## config.mk

```make
export PLATFORM = ihp-sg13g2
export DESIGN_NAME = ring_osc_meas_ctrl
export DESIGN_NICKNAME = d
export VERILOG_FILES = /design/src/rtl/ring_osc_meas_ctrl.sv
export SDC_FILE = /design/constraint.sdc
export NUM_CORES = 1
export LEC_CHECK = 0
export BUFFER_PORTS_ARGS = -buffer_cell sg13g2_buf_2
export CAP_MARGIN = 20
export CORE_ASPECT_RATIO = 0.9
export CORE_MARGIN = 25
export CORE_UTILIZATION = 34
export DETAILED_ROUTE_END_ITERATION = 8
export GPL_ROUTABILITY_DRIVEN = 0
export HOLD_SLACK_MARGIN = 0.08
export PLACE_DENSITY = 0.5
export SLEW_MARGIN = 20
export SYNTH_ARGS = -nofsm -noshare
export SYNTH_HDL_FRONTEND = slang
export SYNTH_SLANG_ARGS = --single-unit
```

## constraint.sdc

```tcl
create_clock -name CLK -period 3.5 [get_ports CLK]
set_clock_uncertainty 0.2 [all_clocks]
set_input_delay 0.525 -clock CLK [delete_from_list [all_inputs] [get_ports CLK]]
set_output_delay 0.525 -clock CLK [all_outputs]
set_load 0.005 [all_outputs]
```

## src/rtl/ring_osc_meas_ctrl.sv

```systemverilog
// Sequential ring-oscillator frequency meter: enables one oscillator at a time,
// lets it settle, counts synchronized rising edges over a fixed gate window and reports the count.
module ring_osc_meas_ctrl #(
  parameter int N_OSC         = 8,
  parameter int CNT_W         = 16,
  parameter int GATE_CYCLES   = 12000,
  parameter int SETTLE_CYCLES = 16,
  localparam int IDX_W        = (N_OSC > 1) ? $clog2(N_OSC) : 1
) (
  input  logic             CLK,
  input  logic             RST,
  input  logic [N_OSC-1:0] ring_in,
  input  logic [N_OSC-1:0] chan_mask,
  input  logic             start,
  input  logic             continuous,
  output logic [N_OSC-1:0] osc_en,
  output logic             busy,
  output logic [CNT_W-1:0] result,
  output logic [IDX_W-1:0] result_idx,
  output logic             result_ovf,
  output logic             result_valid
);

  localparam int TMR_MAX = (GATE_CYCLES > SETTLE_CYCLES) ? GATE_CYCLES : SETTLE_CYCLES;
  localparam int TMR_W   = $clog2(TMR_MAX + 1);
  localparam logic [CNT_W-1:0] CNT_MAX = '1;

  typedef enum logic [1:0] {IDLE, SETTLE, GATE, STORE} state_e;

  state_e             state_q, state_d;
  logic [N_OSC-1:0]   mask_q, mask_d;
  logic [IDX_W-1:0]   sel_q, sel_d;
  logic [TMR_W-1:0]   tmr_q, tmr_d;
  logic [CNT_W-1:0]   cnt_q, cnt_d;
  logic               ovf_q, ovf_d;
  logic [1:0]         sync_q, sync_d;
  logic               hist_q, hist_d;
  logic [CNT_W-1:0]   res_q, res_d;
  logic [IDX_W-1:0]   res_idx_q, res_idx_d;
  logic               res_ovf_q, res_ovf_d;

  logic               start_hit, next_hit, tmr_done, rise;
  logic [IDX_W-1:0]   start_idx, wrap_idx, next_idx;

  // Downward scans leave the lowest qualifying index as the final assignment.
  always_comb begin
    start_hit = 1'b0;
    next_hit  = 1'b0;
    start_idx = '0;
    wrap_idx  = '0;
    next_idx  = '0;
    for (int i = N_OSC - 1; i >= 0; i--) begin
      if (chan_mask[i]) begin
        start_hit = 1'b1;
        start_idx = IDX_W'(i);
      end
      if (mask_q[i]) wrap_idx = IDX_W'(i);
      if (mask_q[i] && i > int'(sel_q)) begin
        next_hit = 1'b1;
        next_idx = IDX_W'(i);
      end
    end
  end

  assign tmr_done = ((state_q == SETTLE) && (tmr_q == TMR_W'(SETTLE_CYCLES - 1))) ||
                    ((state_q == GATE)   && (tmr_q == TMR_W'(GATE_CYCLES - 1)));
  assign rise     = sync_q[1] & ~hist_q;

  // NOTE: state updates use non-blocking assignments so every flop samples pre-edge values.
  always_ff @(posedge CLK) begin
    if (RST) state_q <= IDLE;
    else     state_q <= state_d;
  end

  always_comb begin
    state_d = state_q;
    unique case (state_q)
      IDLE:    if (start && start_hit) state_d = SETTLE;
      SETTLE:  if (tmr_done) state_d = GATE;
      GATE:    if (tmr_done) state_d = STORE;
      STORE:   state_d = (next_hit || continuous) ? SETTLE : IDLE;
      default: state_d = IDLE;
    endcase
  end

  always_comb begin
    osc_en = '0;
    if (state_q != IDLE) osc_en[sel_q] = 1'b1;
    busy         = (state_q != IDLE);
    result_valid = (state_q == STORE);
  end

  // NOTE: every comb output gets a default first so no path leaves a latch behind.
  always_comb begin
    mask_d    = mask_q;
    sel_d     = sel_q;
    cnt_d     = cnt_q;
    ovf_d     = ovf_q;
    res_d     = res_q;
    res_idx_d = res_idx_q;
    res_ovf_d = res_ovf_q;
    sync_d    = {sync_q[0], ring_in[sel_q]};
    // Tracking the synchronized level every cycle primes the history flop when the gate opens.
    hist_d    = sync_q[1];
    tmr_d     = '0;
    if ((state_q == SETTLE || state_q == GATE) && !tmr_done) tmr_d = tmr_q + TMR_W'(1);

    unique case (state_q)
      IDLE: begin
        if (start && start_hit) begin
          mask_d = chan_mask;
          sel_d  = start_idx;
        end
      end
      GATE: begin
        if (rise) begin
          if (cnt_q == CNT_MAX) ovf_d = 1'b1;
          else                  cnt_d = cnt_q + CNT_W'(1);
        end
        // Capture includes an edge seen on the final gate cycle.
        if (tmr_done) begin
          res_d     = cnt_d;
          res_ovf_d = ovf_d;
          res_idx_d = sel_q;
        end
      end
      STORE: begin
        cnt_d = '0;
        ovf_d = 1'b0;
        sel_d = next_hit ? next_idx : wrap_idx;
      end
      default: ;
    endcase
  end

  always_ff @(posedge CLK) begin
    if (RST) begin
      mask_q    <= '0;
      sel_q     <= '0;
      tmr_q     <= '0;
      cnt_q     <= '0;
      ovf_q     <= 1'b0;
      sync_q    <= '0;
      hist_q    <= 1'b0;
      res_q     <= '0;
      res_idx_q <= '0;
      res_ovf_q <= 1'b0;
    end else begin
      mask_q    <= mask_d;
      sel_q     <= sel_d;
      tmr_q     <= tmr_d;
      cnt_q     <= cnt_d;
      ovf_q     <= ovf_d;
      sync_q    <= sync_d;
      hist_q    <= hist_d;
      res_q     <= res_d;
      res_idx_q <= res_idx_d;
      res_ovf_q <= res_ovf_d;
    end
  end

  assign result     = res_q;
  assign result_idx = res_idx_q;
  assign result_ovf = res_ovf_q;

endmodule

```

# Yosys cells after proc, flatten, opt, wreduce, memory -nomap -nowiden
# Cells that the tools add are included.
[word_totals]
regBits = 67
latchBits = 0
ram_bits = 0
romBits = 0
input_bits = 20
output_inout_bits = 30
word_cells = 116
n_memories = 0
[classes]
add_sub_neg = 2
mul = 0
div = 0
n_lt_le_gt_ge = 9
eq_ne = 9
n_shift = 0
mux = 57
bitwise = 3
n_reduce_logical = 25
[ops]
columns = ["cell", "n"]
rows = [
  ["3-bit 2-to-1 mux", 25],
  ["16-bit 2-to-1 mux", 2],
  ["16-bit one-hot mux with 2 select lines", 1],
  ["1-bit 2-to-1 mux", 20],
  ["16-bit by 1-bit adder with 16-bit output (second input constant)", 1],
  ["16-bit == test (second input constant)", 1],
  ["14-bit by 1-bit adder with 14-bit output (second input constant)", 1],
  ["14-bit == test (second input constant)", 1],
  ["14-bit by 4-bit == test with 1-bit output (second input constant)", 1],
  ["3-bit > comparator (first input constant)", 4],
  ["1-bit logical AND", 12],
  ["8-bit 2-to-1 mux", 1],
  ["2-bit one-hot mux with 4 select lines", 1],
  ["2-bit by 3-bit > comparator with 1-bit output (first input constant)", 2],
  ["2-bit 2-to-1 mux", 3],
  ["2-bit != test (second input constant)", 3],
  ["3-bit one-hot mux with 2 select lines", 1],
  ["2-bit AND reduction", 3],
  ["2-bit nonzero test", 3],
  ["2-bit == test (second input constant)", 2],
  ["3-bit by 4-bit < comparator with 1-bit output (second input constant)", 1],
  ["1-bit binary-select mux with 3-bit select", 1],
  ["1-bit demux with 3-bit select", 1],
  ["3-bit by 1-bit >= comparator with 1-bit output (second input constant)", 1],
  ["other kinds (10)", 13],
]

# Longest topological paths before layout
[logic_depth]
ltp_word = 12
mapped_depth = 10
mapped_depth_nobuf = 5

# Worst setup path after synthesis
# OpenSTA, ideal clock, no wires.
[synth_timing]
kind = "input port to flip-flop"
startpoint = "input chan_mask[0]"
endpoint = "register sel_q[0]"
setup_time_ns = 0.138
t_arrival_ns = 1.208
required_ns = 3.162
setup_slack_ns = 1.954
path_stages = 6
n_path_buf = 1
path_cell_list = "nor4_1 -> and2_1 -> nand2b_1 -> buf_4 -> a21oi_1 -> a221oi_1"
[synth_between]
elab_chain_len = 4
word_cells_on_any_way = 7
classes_between = "eq/ne: 1; mux: 4; reduce/logical: 2"
[synth_rtl]
columns = ["item", "line_no", "text"]
rows = [
  ["start: declaration", "13", "input logic [N_OSC-1:0] chan_mask,"],
  ["1-bit 2-to-1 mux", "53", "if (chan_mask[i]) begin"],
  ["1-bit logical AND", "110", "if (start && start_hit) begin"],
  ["2-bit != test (no source line)", "n/a", ""],
  ["2-bit AND reduction (no source line)", "n/a", ""],
  ["end signal: assignment", "150", "sel_q <= sel_d;"],
  ["end: declaration", "32", "logic [IDX_W-1:0] sel_q, sel_d;"],
]
# Parallel ways exist; a longest one is shown, timed or not. The select of a mux whose other input is x is not followed.
# A chain may end at the register's enable or synchronous reset.

# Final worst setup path
[layout_timing]
startpoint = "register tmr_q[1]"
endpoint = "register res_q[6], in the netlist result[6]"
[layout_between]
elab_chain_len = 4
word_cells_on_any_way = 6
classes_between = "eq/ne: 2; reduce/logical: 4"
[layout_rtl]
columns = ["item", "line_no", "text"]
rows = [
  ["start: declaration", "33", "logic [TMR_W-1:0] tmr_q, tmr_d;"],
  ["start signal: assignment", "151", "tmr_q <= tmr_d;"],
  ["14-bit by 4-bit == test with 1-bit output or 14-bit == test (tied branches)", "65, 66", ""],
  ["1-bit logical AND (on tied branches)", "65, 66", ""],
  ["1-bit logical OR *", "65", "assign tmr_done = ((state_q == SETTLE) && (tmr_q == TMR_W'(SETTLE_CYCLES - 1))) ||"],
  ["2-bit AND reduction (no source line) *", "n/a", ""],
  ["end signal: assignment", "156", "res_q <= res_d;"],
  ["end: declaration", "38", "logic [CNT_W-1:0] res_q, res_d;"],
]
# Every way passes the cells marked *; elsewhere a longest branch is shown, timed or not.

==> summary.md <==
* **area of all placed cells without fillers** 8620 um2
* **number of detailed-routing iterations run before antenna repair** 6
* **global-route wire length before repair** 22600 um
* **maximum clock frequency** 0.500 GHz
* **CTS resizes** 0
* **violated checks** fanout limit
* **portion of the post-synthesis area used by sequential elements** 0.457
* **Post-Syn Area per Cell** 15.5 um2
* **placed cell count** 563
* **start-to-end type of the worst setup path** register to register
* **share of cells above drive strength 1** 0.128
* **Max H-tree Level** 4
* **max-slew violation count** 0
* **number of nets in the finished design** 603
* **unrepaired setup endpoints after global routing** false
* **share of cell area taken by muxes after synthesis** 0.0131
* **std cell rows** 36
* **overall die area** 38200 um2
* **antenna violations before repair** 0
* **TAP cells** 0
* **number of buffers on the longest clock path** 2
* **flop and latch count out of synthesis** 67
* **vias in the first global route** 3622
* **Post-DRT Antenna Nets** 0
* **vertical die dimension** 188 um
* **fin crit share** 0.572
* **type of destination of the critical path** register
* **final critical delay including setup and external delays** 2000 ps
* **routed vias/inst** 5.69
* **Post-Route Setup TNS** 0 ps
* **critical path launch point** tmr_q[1]$_SDFF_PP0_
* **number of buffer cells added on primary ports** 49
* **max-fanout violation count** 1
* **XOR/XNOR share of the synthesized area** 0.0465
* **clock tree from TritonCTS** built
* **simple-gate area share of the yosys netlist** 0.249
* **Diodes inserted** 0
* **post-synthesis to final-layout area growth** 20.0%
* **combinational family with the most area after synthesis** simple AND/OR/NAND/NOR gates
* **global-route usage over all layers** 0.0514
* **hpwl dp** 10800 um
* **clk root buf** sg13g2_buf_8
* **number of DRC markers after the initial detailed-route iteration** 187
* **wire length on Metal3** 6240 um
* **Metal2 Wirelength** 7430 um
* **clock-pin slew of the registers on the worst-case setup and hold paths** 30 ps
* **max_cap viols** 0
* **post-route non-filler standard cell count** 594
* **final global-route overflow total** 0
* **share of the synthesized area in compound gates (AO/OA/AOI/OAI)** 0.135
* **result of the run** finished, violations left
* **Post-route DRC** 0
* **latest clock arrival within the worst-skew pair** 300 ps
* **maximum number of pins on one net before global-route repair** 17
* **cell depth of the worst flop-to-flop path** 7
* **Gate Count Post-Synth** 462
* **FILL cells** 1326
* **synth warn** 1
* **Routed Wire Length** 13900 um
* **kind of launch point of the worst setup path** register
* **commonest register cell after synthesis** sg13g2_dfrbpq_1
* **Finish-stage setup viols** 0
* **DP Area** 7780 um2
* **quantity of hold-fixing buffers added after cts** 1
* **RR Startpoint** tmr_q[1]$_SDFF_PP0_
* **die width** 203 um
* **number of clock sinks** 67
* **number of unique standard cell types used by synthesis** 36
* **remaining max-slew budget at the tightest pin** 0.829
* **Synth Cell Area** 7180 um2
* **clock buffers created by TritonCTS** 17
* **number of failing hold endpoints at the final stage** 0
* **amount of wire on Metal4 after detailed routing** 244 um
* **placeable core region** 20800 um2
* **end of the critical path** result[6]$_SDFFE_PP0P_
* **Design Power** 2.13 mW
* **static leakage** 795 nW
* **effective utilization at floorplan** 0.346
* **Worst Path Max Fanout** 8
* **overall via count from detail_route** 3379
* **worst reg2reg setup slack** 1500 ps
* **Post-CTS Setup Inserts** 0
* **detail-routed net length per standard cell** 23.4 um
* **VDD IR max** 2330 uV
* **end of the worst register-to-register path** result[6]$_SDFFE_PP0P_
* **Power Dens Cells** 247 nW/um2
* **endpoint required time on the critical path** 3450 ps
* **slew at the pin with the worst max-slew slack** 429 ps
* **top-level port count** 50
* **arrival time reported for the critical path endpoint** 1950 ps
* **class of the tightest hold or removal check** register to register
## cell usage after synthesis, drive strengths merged, types with 2 or more instances
library cell | count | area [um2]
a21o | 2 | 25.4
a21oi | 43 | 390
a221oi | 17 | 247
a22oi | 3 | 32.5
and2 | 6 | 54.4
and3 | 3 | 38.1
and4 | 3 | 43.5
buf | 38 | 499
dfrbpq | 67 | 3280
inv | 38 | 207
mux4 | 2 | 76.2
nand2 | 43 | 312
nand2b | 11 | 99.8
nand3 | 14 | 127
nand3b | 4 | 50.8
nand4 | 12 | 131
nor2 | 46 | 352
nor2b | 13 | 118
nor3 | 14 | 142
nor4 | 17 | 207
o21ai | 30 | 272
or2 | 7 | 63.5
or3 | 3 | 38.1
xnor2 | 14 | 203
xor2 | 9 | 131
## metrics by stage
step,util,hold WS (ps),setup WS [ps]
2_1_floorplan,-,46.4,1950
3_3_place_gp,0.375,50.9,1510
3_5_place_dp,0.375,52.0,1490
4_1_cts,0.415,91.6,1480
5_1_grt,0.415,104,1320
6_report,0.415,88.3,1500
## logic make-up (layout without fill, tap and decap cells)
kind of cell,Yosys count,in the layout
buffers and inverters,76,142
muxes,3,3
DFF,67,67
xor gates and xnor gates,23,23
AOI/OAI and AO/OA,95,95
other,1,67
and+or+nand+nor,197,197
## worst min-delay path by stage
stage | start | end | cells past startpoint
after floorplan | sync_q[0]$_SDFF_PP0_ | sync_q[1]$_SDFF_PP0_ | 1
after global placement | sync_q[0]$_SDFF_PP0_ | sync_q[1]$_SDFF_PP0_ | 1
after detailed placement | sync_q[0]$_SDFF_PP0_ | sync_q[1]$_SDFF_PP0_ | 1
after CTS | ovf_q$_SDFFE_PP0P_ | ovf_q$_SDFFE_PP0P_ | 2
after global routing | ovf_q$_SDFFE_PP0P_ | ovf_q$_SDFFE_PP0P_ | 2
final | ovf_q$_SDFFE_PP0P_ | ovf_q$_SDFFE_PP0P_ | 2
## sequential cells by signal (all words and copies together), names as in the netlist
| name | cells |
|---|---|
| hist_q | 1 |
| tmr_q | 14 |
| result_ovf | 1 |
| sync_q | 2 |
| state_q | 2 |
| mask_q | 8 |
| result | 16 |
| ovf_q | 1 |
| result_idx | 3 |
| cnt_q | 16 |
| sel_q | 3 |
## cell usage in the layout, fill, tap and decap left out, drive strengths merged
| master | count |
|---|---|
| tiehi | 67 |
| or3 | 3 |
| nand4 | 12 |
| o21ai | 30 |
| nor2b | 13 |
| nor4 | 17 |
| nor2 | 46 |
| a221oi | 17 |
| a22oi | 3 |
| nand2 | 43 |
| and2 | 6 |
| inv | 51 |
| or2 | 7 |
| a21o | 2 |
| nor3 | 14 |
| mux2 | 1 |
| mux4 | 2 |
| a21oi | 43 |
| and4 | 3 |
| xor2 | 9 |
| nand3 | 14 |
| dlygate4sd3 | 1 |
| nand3b | 4 |
| buf | 90 |
| and3 | 3 |
| dfrbpq | 67 |
| nand2b | 11 |
| or4 | 1 |
| xnor2 | 14 |
## power breakdown
group	internal, mW	switching [mW]
logic	0.0345	0.0515
registers	1.05	0.00932
clock network	0.694	0.290
total	1.78	0.351
## cell type report
class                   count  area, um2  area share
clock buffers              17        749      0.0870
tie cells                  67        486      0.0564
clock inverters            13       70.8     0.00821
repair buffers             74        635      0.0737
flip-flops and latches     67       3280       0.381
inverters                  38        207      0.0240
multi-input cells         318       3190       0.370
## per-layer routing
metal,vias up,GRT usage
Metal3,46,0.0856
Metal5,-,0
Metal1,1828,-
Metal4,2,0.000911
Metal2,1503,0.123
## critical path, cell delays in order (launching register included)
cell and delay, ps:
sg13g2_dfrbpq_1 230, sg13g2_and4_1 220, sg13g2_and2_1 170, sg13g2_nand4_1 270
sg13g2_buf_1 230, sg13g2_buf_1 180, sg13g2_buf_1 170, sg13g2_a221oi_1 190
(Power assumes the default switching activity.)
